`src/rtl/mem_port_arbiter.sv`:
```
// Arbitrates instruction-fetch and data requests onto a single fixed-latency memory port.
// Optional fetch starvation guard: define MEM_ARB_FAIRNESS_EN.
module mem_port_arbiter #(
  parameter int MEM_LAT    = 2,
  parameter int STARVE_MAX = 4
) (
  input  logic        Clk,
  input  logic        Reset,
  input  logic        IReq,
  input  logic [31:0] IAddr,
  output logic        IGnt,
  output logic        IValid,
  output logic [31:0] IData,
  input  logic        DReq,
  input  logic        DWr,
  input  logic [31:0] DAddr,
  input  logic [31:0] DWData,
  output logic        DGnt,
  output logic        DValid,
  output logic [31:0] DRData,
  output logic [31:0] MemAddr,
  output logic        MemWr,
  output logic [31:0] MemWData,
  input  logic [31:0] MemRData,
  output logic        Busy
);

  // state  | meaning
  // IDLE   | no access in flight; arbitrate on sampled requests
  // ACCESS | latched address on memory port, grant pulse, write strobe
  // WAIT   | read latency countdown
  // RESP   | valid pulse with captured read data
  localparam logic [1:0] ST_IDLE   = 2'd0;
  localparam logic [1:0] ST_ACCESS = 2'd1;
  localparam logic [1:0] ST_WAIT   = 2'd2;
  localparam logic [1:0] ST_RESP   = 2'd3;

  generate
    if (MEM_LAT < 1 || MEM_LAT > 15) begin : g_bad_mem_lat
      $error("mem_port_arbiter: MEM_LAT must be within 1..15");
    end
    if (STARVE_MAX < 1 || STARVE_MAX > 7) begin : g_bad_starve_max
      $error("mem_port_arbiter: STARVE_MAX must fit the 3-bit starve counter (1..7)");
    end
  endgenerate

  // WAIT exits on terminal count 0, so the load value is one less than its cycle count.
  localparam logic [3:0] WAIT_LOAD = (MEM_LAT > 1) ? 4'(MEM_LAT - 2) : 4'd0;

  logic [1:0]  state;
  logic        sel_fetch;
  logic        lat_wr;
  logic [31:0] lat_addr;
  logic [31:0] lat_wdata;
  logic [3:0]  wait_cnt;
  logic        starve_hit;
  logic        pick_fetch;
  logic        mem_drive;

  assign pick_fetch = IReq && (!DReq || starve_hit);

  always_ff @(posedge Clk or negedge Reset) begin
    if (!Reset) begin
      state     <= ST_IDLE;
      sel_fetch <= 1'b0;
      lat_wr    <= 1'b0;
      lat_addr  <= '0;
      lat_wdata <= '0;
      wait_cnt  <= '0;
      IData     <= '0;
      DRData    <= '0;
    end else begin
      case (state)
        ST_IDLE: begin
          if (IReq || DReq) begin
            state     <= ST_ACCESS;
            sel_fetch <= pick_fetch;
            lat_wr    <= !pick_fetch && DWr;
            lat_addr  <= pick_fetch ? IAddr : DAddr;
            lat_wdata <= pick_fetch ? 32'd0 : DWData;
          end
        end
        ST_ACCESS: begin
          if (lat_wr) begin
            state  <= ST_RESP;
            DRData <= '0;
          end else if (MEM_LAT == 1) begin
            state <= ST_RESP;
            if (sel_fetch) IData  <= MemRData;
            else           DRData <= MemRData;
          end else begin
            state    <= ST_WAIT;
            wait_cnt <= WAIT_LOAD;
          end
        end
        ST_WAIT: begin
          if (wait_cnt == 4'd0) begin
            state <= ST_RESP;
            if (sel_fetch) IData  <= MemRData;
            else           DRData <= MemRData;
          end else begin
            wait_cnt <= wait_cnt - 4'd1;
          end
        end
        ST_RESP: state <= ST_IDLE;
        default: state <= ST_IDLE;
      endcase
    end
  end

`ifdef MEM_ARB_FAIRNESS_EN
  localparam logic [2:0] STARVE_LIM = 3'(STARVE_MAX);
  logic [2:0] starve_cnt;

  assign starve_hit = (starve_cnt == STARVE_LIM);

  always_ff @(posedge Clk or negedge Reset) begin
    if (!Reset) begin
      starve_cnt <= '0;
    end else if (state == ST_IDLE && (IReq || DReq)) begin
      if (pick_fetch || !IReq) starve_cnt <= '0;
      else                     starve_cnt <= starve_cnt + 3'd1;
    end
  end
`else
  assign starve_hit = 1'b0;
`endif

  assign mem_drive = (state == ST_ACCESS) || (state == ST_WAIT);
  assign Busy      = (state != ST_IDLE);
  assign IGnt      = (state == ST_ACCESS) && sel_fetch;
  assign DGnt      = (state == ST_ACCESS) && !sel_fetch;
  assign MemWr     = (state == ST_ACCESS) && lat_wr;
  assign MemAddr   = mem_drive ? lat_addr  : 32'd0;
  assign MemWData  = mem_drive ? lat_wdata : 32'd0;
  assign IValid    = (state == ST_RESP) && sel_fetch;
  assign DValid    = (state == ST_RESP) && !sel_fetch;

endmodule

```
`config.mk`:
```
export PLATFORM = asap7
export DESIGN_NAME = mem_port_arbiter
export DESIGN_NICKNAME = d
export VERILOG_FILES = /design/src/rtl/mem_port_arbiter.sv
export SDC_FILE = /design/constraint.sdc
export NUM_CORES = 1
export LEC_CHECK = 0
export ABC_AREA = 1
export BUFFER_PORTS_ARGS = -buffer_cell BUFx2_ASAP7_75t_R
export CORE_AREA = 2 2 20.1 20.3
export CORNER = BC
export DETAILED_ROUTE_END_ITERATION = 12
export DIE_AREA = 0 0 22.1 22.3
export PLACE_DENSITY_LB_ADDON = 0.25
export SLEW_MARGIN = 20
export SYNTH_ARGS = -nofsm -noshare
export SYNTH_HDL_FRONTEND = slang
export SYNTH_SLANG_ARGS = --single-unit
```
`constraint.sdc`:
```
# times in ps, capacitances in fF
create_clock -name Clk -period 160 [get_ports Clk]
set_input_delay 32 -clock Clk [delete_from_list [all_inputs] [get_ports Clk]]
set_output_delay 32 -clock Clk [all_outputs]
set_load 1 [all_outputs]
```
After elaboration in Yosys (flattened, before gate mapping). Cells that the tools add are included.

Register bits after elaboration: 136. Input bits: 133. Output and inout port bits: 134.

Add/subtract/negate cells: 1. Equality and inequality tests: 9. Mux-type cells: 15. Reduce and logical (&&, ||, !) cells: 21.

Operators with widths (count): $mux 32 (7); $pmux 32 s2 (1); $ne 2x2->1 const B (6); $mux 4 (2); $pmux 2 s4 (1); $pmux 4 s2 (1); $logic_and 1x1->1 (7); $reduce_and 3->1 (2); $eq 2x2->1 const B (2); $logic_not 4->1 (1); $mux 2 (2); $reduce_and 2->1 (2); $reduce_and 4->1 (1); $reduce_bool 2->1 (2); $sub 4x1->4 const B (1); $logic_not 1->1 (3); $eq 2x1->1 const B (1); $logic_not 2->1 (1); $logic_or 1x1->1 (2); $mux 1 (1).

Logic depth before layout (Yosys ltp). Gate-level depths: netlist (run 1).

Depth after elaboration: 4. Gate-level depth with buffers: 9. Gate-level depth less buffers: 6.

Worst setup path before layout (run 1). Ideal clock, no wire load.

Kind: register to output. Start point: reg state[1]. End point: out MemAddr[13]. Arrival time: 152.0 ps. Data required time: 128.0 ps. Path slack: -24.0 ps. Stages on the path, launching flop included: 8. Buffers on the path: 3. Cells stage by stage: DFFASRHQNx1 -> BUFx6f -> INVx4 -> NOR2x1 -> NOR2x1 -> BUFx3 -> BUFx3 -> NOR2x1.

Cells in the longest elaborated chain, start to end: 3. Elaborated cells on any way between the ends: 4. Those cells by class: eq/ne (2); mux (1); reduce/logical (1).

RTL lines: from (decl) (RTL line 50) `logic [1:0] state;`; from (signal assigned) (RTL line 64) `state <= ST_IDLE;`; from (signal assigned) (RTL line 76) `state <= ST_ACCESS;`; from (signal assigned) (RTL line 85) `state <= ST_RESP;`; $eq 2x1->1 or $eq 2x2->1 (tied branches) (RTL line 129) `assign mem_drive = (state == ST_ACCESS) || (state == ST_WAIT);`; $logic_or 1x1->1 * (RTL line 129); $mux 32 * (RTL line 134) `assign MemAddr = mem_drive ? lat_addr : 32'd0;`; to (decl) (RTL line 21) `output logic [31:0] MemAddr,`.

Mark *: on every way between the ends. The rest lies on a longest branch, timed or not.

Final worst setup path (run 1).
Start point: reg state[1]. End point: out MemAddr[26].

Same word-level chain as after synthesis.

==> results of run 1 <==
-- timing repair --
item / 4_1_cts / 5_1_grt
gates cloned: 21 / 4
pin swaps: 27 / 29
setup endpoints to repair: 269 / 269
gates resized for setup: 152 / 206
hold buffers: 240 / 6
setup buffers: 19 / 71
endpoints found under the hold margin: 236 / 6
-- cells in the final DEF, fill, tap and decap left out, types with 2 or more instances in the layout --
| master | netlist | layout |
|---|---|---|
| AND2x2_ASAP7_75t_R | 2 | 2 |
| AND3x1_ASAP7_75t_R | 37 | 37 |
| AO21x1_ASAP7_75t_R | 34 | 34 |
| AOI21x1_ASAP7_75t_R | 7 | 7 |
| BUFx10_ASAP7_75t_R | 0 | 16 |
| BUFx12_ASAP7_75t_R | 0 | 2 |
| BUFx12f_ASAP7_75t_R | 1 | 19 |
| BUFx2_ASAP7_75t_R | 21 | 404 |
| BUFx3_ASAP7_75t_R | 17 | 216 |
| BUFx4f_ASAP7_75t_R | 6 | 3 |
| BUFx6f_ASAP7_75t_R | 9 | 69 |
| BUFx8_ASAP7_75t_R | 0 | 2 |
| DFFASRHQNx1_ASAP7_75t_R | 136 | 136 |
| INVx1_ASAP7_75t_R | 142 | 96 |
| INVx2_ASAP7_75t_R | 1 | 45 |
| INVx3_ASAP7_75t_R | 0 | 3 |
| INVx4_ASAP7_75t_R | 3 | 5 |
| INVx5_ASAP7_75t_R | 0 | 2 |
| INVx6_ASAP7_75t_R | 0 | 3 |
| NAND2x1_ASAP7_75t_R | 77 | 55 |
| NAND2x2_ASAP7_75t_R | 3 | 26 |
| NAND3x1_ASAP7_75t_R | 33 | 32 |
| NAND3x2_ASAP7_75t_R | 1 | 2 |
| NOR2x1_ASAP7_75t_R | 137 | 99 |
| NOR2x2_ASAP7_75t_R | 2 | 41 |
| OAI21x1_ASAP7_75t_R | 100 | 100 |
| OAI22x1_ASAP7_75t_R | 32 | 32 |
| TIEHIx1_ASAP7_75t_R | 1 | 136 |
-- cell usage after synthesis, drive strengths merged --
cell / count / area (um^2)
TIEHI: 1 / 0.0437
OAI22: 32 / 4.67
NAND2: 80 / 7.17
INV: 146 / 6.53
DFFASRHQN: 136 / 51.6
BUF: 54 / 5.29
AOI21: 7 / 0.816
NAND3: 34 / 5.58
NOR3: 1 / 0.160
NOR2: 139 / 12.3
OAI21: 100 / 11.7
AND2: 2 / 0.175
AO21: 34 / 2.97
AOI211: 1 / 0.175
AND3: 37 / 3.24
AOI22: 1 / 0.146
-- worst min-delay path: stages --
cell	delay (ps)
BUFx2_ASAP7_75t_R	11
BUFx2_ASAP7_75t_R	12
AND3x1_ASAP7_75t_R	11
AO21x1_ASAP7_75t_R	12
-- state kept, by name, indices dropped and copies added, names as in the netlist --
signal and count:
IData 32, lat_wr 1, lat_wdata 32, state 2, sel_fetch 1, wait_cnt 4, lat_addr 32, DRData 32
-- cell type report --
cell class,instances,area share
Tap cell,134,0.0205
Inverter,146,0.0389
Timing Repair Buffer,710,0.334
Sequential cell,136,0.270
Multi-Input combinational cell,470,0.279
Tie cell,136,0.0312
Clock inverter,9,0.00405
Clock buffer,22,0.0223
-- per-stage QoR --
step / worst slack (ps) / power (mW) / utilization / instances
3_5_place_dp: -35.3 / 7.26 / 0.451 / 1379
4_1_cts: -89.5 / 9.46 / 0.546 / 1689
5_1_grt: -99.5 / 10.9 / 0.584 / 1763
2_1_floorplan: -15.7 / 5.87 / - / 940
3_3_place_gp: -35.5 / 7.24 / 0.451 / 1379
6_report: -89.4 / 10.5 / 0.584 / 1763
-- power by group --
part,leakage [nW],total [mW],internal [mW],switching [mW]
combinational,89.7,6.62,3.38,3.24
sequential,15.2,2.59,2.12,0.468
clock,4.58,1.33,0.770,0.561
-- routing by layer --
| metal | part of all wire | vias up |
|---|---|---|
| M1 | - | 3992 |
| M2 | 0.36 | 5438 |
| M3 | 0.48 | 624 |
| M4 | 0.12 | 159 |
| M5 | 0.043 | 0 |
| M6 | 0 | 0 |
| M7 | 0 | - |
-- how the worst max path moves through the flow --
stage                         from            to  slack (ps)
after floorplan           state[1]     IData[10]         -16
after global placement    state[1]   MemAddr[13]         -35
after detailed placement  state[1]  MemWData[28]         -35
after CTS                 state[1]   MemAddr[13]         -90
after global routing      state[1]  MemWData[28]        -100
final                     state[1]   MemAddr[26]         -89
-- cell families after synthesis --
kind of cell / Yosys count / share of synthesized area
buffers and inverters: 200 / 0.105
AO/OA/AOI/OAI: 175 / 0.182
other: 1 / 0.000389
flip-flops: 136 / 0.458
AND/OR/NAND/NOR: 293 / 0.254
==> reports/summary.txt, run 1 <==
STATUS
-------------------------------------------------------------------------------------------
Result of the run                                                              complete, but fails checks
Failing checks                                                                 setup timing

FLOORPLANNING
-------------------------------------------------------------------------------------------
Number of primary I/O pins                                                              267
Cell row count                                                                           67
Die height                                                                          22.3 um
Total Die Area                                                                     493 um^2
Initial core utilization                                                              0.345
Floorplan die width                                                                 22.1 um
Core region area                                                                   326 um^2

DRT
-------------------------------------------------------------------------------------------
Length of routed wiring on M2                                                       1.26 mm
Count of nets left with antenna violations after detail routing                           0
Via-per-instance ratio                                                                 5.79
Number of optimization iterations in the first detailed-route pass                        4
Remaining DRCs                                                                            0
M3 routed WL                                                                        1.71 mm
Detailed-routed wire length on M4                                                    415 um
Number of design-rule violations left by the first detailed-router iteration            134
Via total after detailed routing                                                      10213
Average wire per standard cell                                                      2.01 um
Sum of routed wire length over all layers                                           3.54 mm

CLOCK TREE
-------------------------------------------------------------------------------------------
Root Driver                                                                    BUFx4_ASAP7_75t_R
Number of H-tree levels                                                                   4
Clock sink total                                                                        136
Maximum buffer depth of the clock tree                                                    2
Number of buffers created by CTS                                                         17
Clock transition at the registers of the reported paths                               13 ps
Clock latency at the later pin of the worst-skew pair                                 62 ps
TritonCTS clock tree                                                                   done

LOGIC SYNTHESIS
-------------------------------------------------------------------------------------------
Avg Cell Area, Syn                                                               0.140 um^2
Post-synthesis cell type count                                                           25
Number of instances in the synthesized netlist                                          805
Number of storage elements in the synthesis netlist                                     136
Warnings, synthesis                                                                       1
Netlist Area Pre-Place                                                             112 um^2
Fraction of the yosys area taken by sequential cells                                  0.458

STA
-------------------------------------------------------------------------------------------
Minimum setup slack in the final design                                            -89.4 ps
Least-Margin Pin Slew                                                               89.2 ps
Crit path time final                                                                 249 ps
Number of pins exceeding their max-slew limit in the final report                         0
Setup repair after global routing missed its margin                                     yes
Worst hold slack after final layout                                                 3.24 ps
Headroom to the max-slew limit                                                        0.721
Final hold viol count                                                                     0
Max frequency                                                                      4010 MHz
Worst clock skew on the final layout                                                3.57 ps
Aggregate negative setup slack                                                    -12466 ps
Final number of setup-violating endpoints                                               216
Ratio of final minimum period to clock period                                          1.56

FINISH
-------------------------------------------------------------------------------------------
Ant. Diodes                                                                               0
Share of layout cells above drive strength 1                                          0.530
Area grow syn2layout                                                                  69.5%
Sequential cell area                                                              51.6 um^2
Net total in the final layout                                                          1750
Final Instance Area                                                                191 um^2
Footprint of the multi-input gates                                                53.1 um^2
Number of fillers in the final layout                                                  1567

CRITICAL PATH
-------------------------------------------------------------------------------------------
CP max-delay cell                                                              DFFASRHQNx1_ASAP7_75t_R
Largest incremental delay on the critical path                                        43 ps
Startpoint of the lowest-slack register-to-register path                           state[0]
Capturing element type of the critical path                                      output pin
Critical path's top delay family                                               buffers and inverters
Crit path DAT                                                                        217 ps
Required time reported for the critical path endpoint                                128 ps
Worst R2R End                                                                     IData[24]
Sequence of cells on the critical path                                         BUFx3 > INVx6 > NOR2x2 > NOR2x2 > BUFx6f > BUFx6f > NOR2x1 > BUFx2
Flop-to-flop setup slack                                                             -58 ps
Logic depth of the worst setup path including buffers                                     8
Startpoint Class                                                                   register
Critical path type                                                               reg -> out
Worst Path Max Fanout                                                                     7
Number of cells on the worst reg-to-reg path                                             11
Worst Path Buf+Inv                                                                        5

GLOBAL ROUTING
-------------------------------------------------------------------------------------------
Most utilized layer in the global route result                                           M2
Fraction of M4 tracks used by global routing                                         0.0428
First-pass GRT wire length                                                          5.28 mm
Global route total overflow                                                               0
GR Util All Layers                                                                   0.0837
Vias in the first global route                                                         9510
M2 Use GR                                                                             0.176
Routing usage on M3                                                                   0.166
Largest net degree at the start of global routing                                        41

WORST HOLD PATH
-------------------------------------------------------------------------------------------
Hold path startpoint                                                              DWData[4]
Class of the tightest hold or removal check                                       in -> reg
Hold path cells                                                                           4
Endpoint of the worst hold path                                                lat_wdata[4]

PLACED DESIGN
-------------------------------------------------------------------------------------------
Final weighted congestion of routability-driven global placement                      0.578
Standard cell area after detailed placement                                        147 um^2
Half-perimeter wire length after detailed placement                                 2.40 mm
Buffers on Ports                                                                        266

POWER
-------------------------------------------------------------------------------------------
Worst supply voltage drop on vdd                                                   0.0160 V
Leak Pwr                                                                             110 nW
Power per Cell Area                                                            55300 nW/um^2

RUN
-------------------------------------------------------------------------------------------
Max-cap check violation count                                                             0

Note: power is estimated with default switching activity, not from simulation.
==> run 2: changes to the inputs <==
--- a/config.mk
+++ b/config.mk
@@ -7,6 +7,7 @@
 export LEC_CHECK = 0
 export ABC_AREA = 1
 export BUFFER_PORTS_ARGS = -buffer_cell BUFx2_ASAP7_75t_R
+export CAP_MARGIN = 5
 export CORE_AREA = 2 2 20.1 20.3
 export CORNER = BC
 export DETAILED_ROUTE_END_ITERATION = 12
==> constraint.sdc (replaced) <==
# times in ps, capacitances in fF
create_clock -name Clk -period 305 [get_ports Clk]
set_input_delay 61 -clock Clk [delete_from_list [all_inputs] [get_ports Clk]]
set_output_delay 61 -clock Clk [all_outputs]
set_load 1 [all_outputs]
==> run 2 against run 1 <==
Net effect: the flow now finishes without violations; sequential share of layout area is 8.6 points higher; combinational power decreased by 67%; routed wire length is 16% lower; flip-flop and latch count unchanged; largest power group unchanged; via count down 19%; hold slack improved by 1.7 ps; global-route usage shrank 1.1 points; critical path type unchanged.
==> reports/summary.txt, run 2 (synthesized netlist as in run 1, its figures left out) <==
STATUS
-------------------------------------------------------------------------------------------
Result of the run                                                              finished clean

POWER
-------------------------------------------------------------------------------------------
Combinational Power Share                                                             0.518   -0.110
Part of the power in registers                                                        0.311   +0.066
Overall power consumption                                                           4.24 mW   -60%
P_sw                                                                                1.82 mW   -57%
Worst supply voltage drop on vdd                                                  0.00655 V   -59%
Power per Cell Area                                                            29300 nW/um^2   -47%
Leak Pwr                                                                            65.9 nW   -40%
Cell-internal power                                                                 2.41 mW   -61%
Proportion of total power due to net switching                                        0.430   +0.0251
Relative contribution of the clock network to total power                             0.171   +0.045

STA
-------------------------------------------------------------------------------------------
Crit path time final                                                                 294 ps
Worst clock skew on the final layout                                                3.06 ps   -0.514 ps
Final hold viol count                                                                     0   unchanged
Number of pins exceeding their max-slew limit in the final report                         0   unchanged
Final number of setup-violating endpoints                                                 0   -100%
Max frequency                                                                      3400 MHz
Worst hold slack after final layout                                                 4.90 ps   +1.66 ps
Ratio of final minimum period to clock period                                         0.965
Least-Margin Pin Slew                                                                178 ps   +88.4 ps
Aggregate negative setup slack                                                         0 ps   +12466 ps
Setup repair after global routing missed its margin                                      no
Headroom to the max-slew limit                                                        0.445   -0.276

DRT
-------------------------------------------------------------------------------------------
M3 routed WL                                                                        1.19 mm   -30%
Count of nets left with antenna violations after detail routing                           0   unchanged
Via-per-instance ratio                                                                 6.19   +6.8%
Number of design-rule violations left by the first detailed-router iteration            128   -4.5%
Sum of routed wire length over all layers                                           2.96 mm   -16%
Remaining DRCs                                                                            0   unchanged
Length of routed wiring on M2                                                       1.15 mm   -8.3%
Number of optimization iterations in the first detailed-route pass                        4   unchanged
Average wire per standard cell                                                      2.21 um   +9.8%
Via total after detailed routing                                                       8309   -19%
Detailed-routed wire length on M4                                                    449 um   +8.2%

FLOORPLANNING
-------------------------------------------------------------------------------------------
Initial core utilization                                                              0.345   unchanged
Die height                                                                          22.3 um   unchanged
Number of primary I/O pins                                                              267   unchanged
Cell row count                                                                           67   unchanged
Total Die Area                                                                     493 um^2   unchanged
Core region area                                                                   326 um^2   unchanged
Floorplan die width                                                                 22.1 um   unchanged

WORST HOLD PATH
-------------------------------------------------------------------------------------------
Class of the tightest hold or removal check                                     in -> async

FINISH
-------------------------------------------------------------------------------------------
Net total in the final layout                                                          1330   -24%
Ant. Diodes                                                                               0   unchanged
Most frequent standard cell in the layout excluding fill and tap cells         BUFx2_ASAP7_75t_R
Final Instance Area                                                                145 um^2   -24%
Area grow syn2layout                                                                  28.6%
Sequential cell area                                                              51.6 um^2   unchanged
Most frequent cells in the layout                                              BUFx2_ASAP7_75t_R, INVx1_ASAP7_75t_R, DFFASRHQNx1_ASAP7_75t_R, TIEHIx1_ASAP7_75t_R, NOR2x1_ASAP7_75t_R
Footprint of the multi-input gates                                                49.2 um^2   -7.4%
Number of fillers in the final layout                                                  1735   +11%
Share of layout cells above drive strength 1                                          0.279   -0.251

CRITICAL PATH
-------------------------------------------------------------------------------------------
Critical path type                                                               reg -> out
Startpoint Class                                                                   register
Worst Path Max Fanout                                                                    17   +10
Startpoint of the lowest-slack register-to-register path                           state[0]
Capturing element type of the critical path                                      output pin
Required time reported for the critical path endpoint                                244 ps   +116 ps
Crit path DAT                                                                        233 ps   +16 ps
Number of cells on the worst reg-to-reg path                                              7   -4
Flop-to-flop setup slack                                                              65 ps   +123 ps
Worst R2R End                                                                     DRData[9]

GLOBAL ROUTING
-------------------------------------------------------------------------------------------
M2 Use GR                                                                             0.159   -0.0162
Routing usage on M3                                                                   0.119   -0.0473
GR Util All Layers                                                                   0.0723   -0.0114
Largest net degree at the start of global routing                                        65   +59%
Vias in the first global route                                                         7659   -19%
First-pass GRT wire length                                                          4.50 mm   -15%
Most utilized layer in the global route result                                           M2
Global route total overflow                                                               0   unchanged
Fraction of M4 tracks used by global routing                                         0.0552   +0.0124

PLACED DESIGN
-------------------------------------------------------------------------------------------
Buffers on Ports                                                                        266   unchanged
Standard cell area after detailed placement                                        139 um^2   -5.4%
Final weighted congestion of routability-driven global placement                      0.582   +0.73%
Half-perimeter wire length after detailed placement                                 2.28 mm   -5.2%

CLOCK TREE
-------------------------------------------------------------------------------------------
Clock transition at the registers of the reported paths                               12 ps   about the same
Maximum buffer depth of the clock tree                                                    2   unchanged
Clock latency at the later pin of the worst-skew pair                                 62 ps   about the same
Number of H-tree levels                                                                   4   unchanged
Root Driver                                                                    BUFx4_ASAP7_75t_R
Clock sink total                                                                        136   unchanged
Post-CTS Hold Fix Bufs                                                                    0   -100%
Number of buffers created by CTS                                                         17   unchanged
TritonCTS clock tree                                                                   done

RUN
-------------------------------------------------------------------------------------------
Max-cap check violation count                                                             0   unchanged

## run 2: per-layer routing
layer | vias to the layer above | part of all wire
M1 | 3152 | -
M2 | 4492 | 0.39
M3 | 508 | 0.40
M4 | 155 | 0.15
M5 | 2 | 0.056
M6 | 0 | 0
M7 | - | 0
## run 2: power groups by stage
stage	Combinational, mW	Sequential, mW	Clock [mW]
3_5_place_dp	2.20	1.33	0
6_report	2.19	1.32	0.724
5_1_grt	2.33	1.33	0.757
4_1_cts	2.22	1.32	0.737
2_1_floorplan	1.68	1.30	0
3_3_place_gp	2.18	1.34	0
## run 2: layout make-up
class | instances | share of cell area
clock inverters | 8 | 0.00494
tie cells | 136 | 0.0411
well taps | 134 | 0.0270
inverters | 146 | 0.0452
clock buffers | 23 | 0.0315
repair buffers | 292 | 0.154
flip-flops and latches | 136 | 0.357
multi-input cells | 468 | 0.340
## run 2: worst max-delay path, stage by stage, from the launching register on
cell and delay (ps):
DFFASRHQNx1_ASAP7_75t_R 50, BUFx3_ASAP7_75t_R 25, NOR2x2_ASAP7_75t_R 17, NOR2x2_ASAP7_75t_R 19
BUFx6f_ASAP7_75t_R 21, NOR2x1_ASAP7_75t_R 12, BUFx2_ASAP7_75t_R 16
## run 2: how the worst max path moves through the flow
| stage | from | to | slack [ps] | cells after the start |
|---|---|---|---|---|
| 5_1_grt | state[1] | MemWData[19] | 0.5 | 6 |
| 2_1_floorplan | state[1] | MemAddr[13] | 92 | 7 |
| 3_3_place_gp | state[0] | MemAddr[15] | 55 | 6 |
| 4_1_cts | state[1] | MemAddr[6] | 6 | 6 |
| 6_report | state[1] | MemWData[18] | 11 | 6 |
| 3_5_place_dp | state[0] | MemAddr[1] | 53 | 6 |
## run 2: what timing repair did
action | 4_1_cts | 5_1_grt
resized for setup | 0 | 1
pin swaps | 0 | 0
setup endpoints to repair | 56 | 4
setup buffers | 2 | 0
cloned | 0 | 0
## run 2: metrics by stage
step / util / worst slack [ps] / std cells
3_5_place_dp: 0.426 / 53.0 / 1310
6_report: 0.443 / 10.7 / 1343
5_1_grt: 0.443 / 0.479 / 1343
4_1_cts: 0.443 / 6.39 / 1343
2_1_floorplan: - / 92.0 / 940
3_3_place_gp: 0.426 / 55.0 / 1310
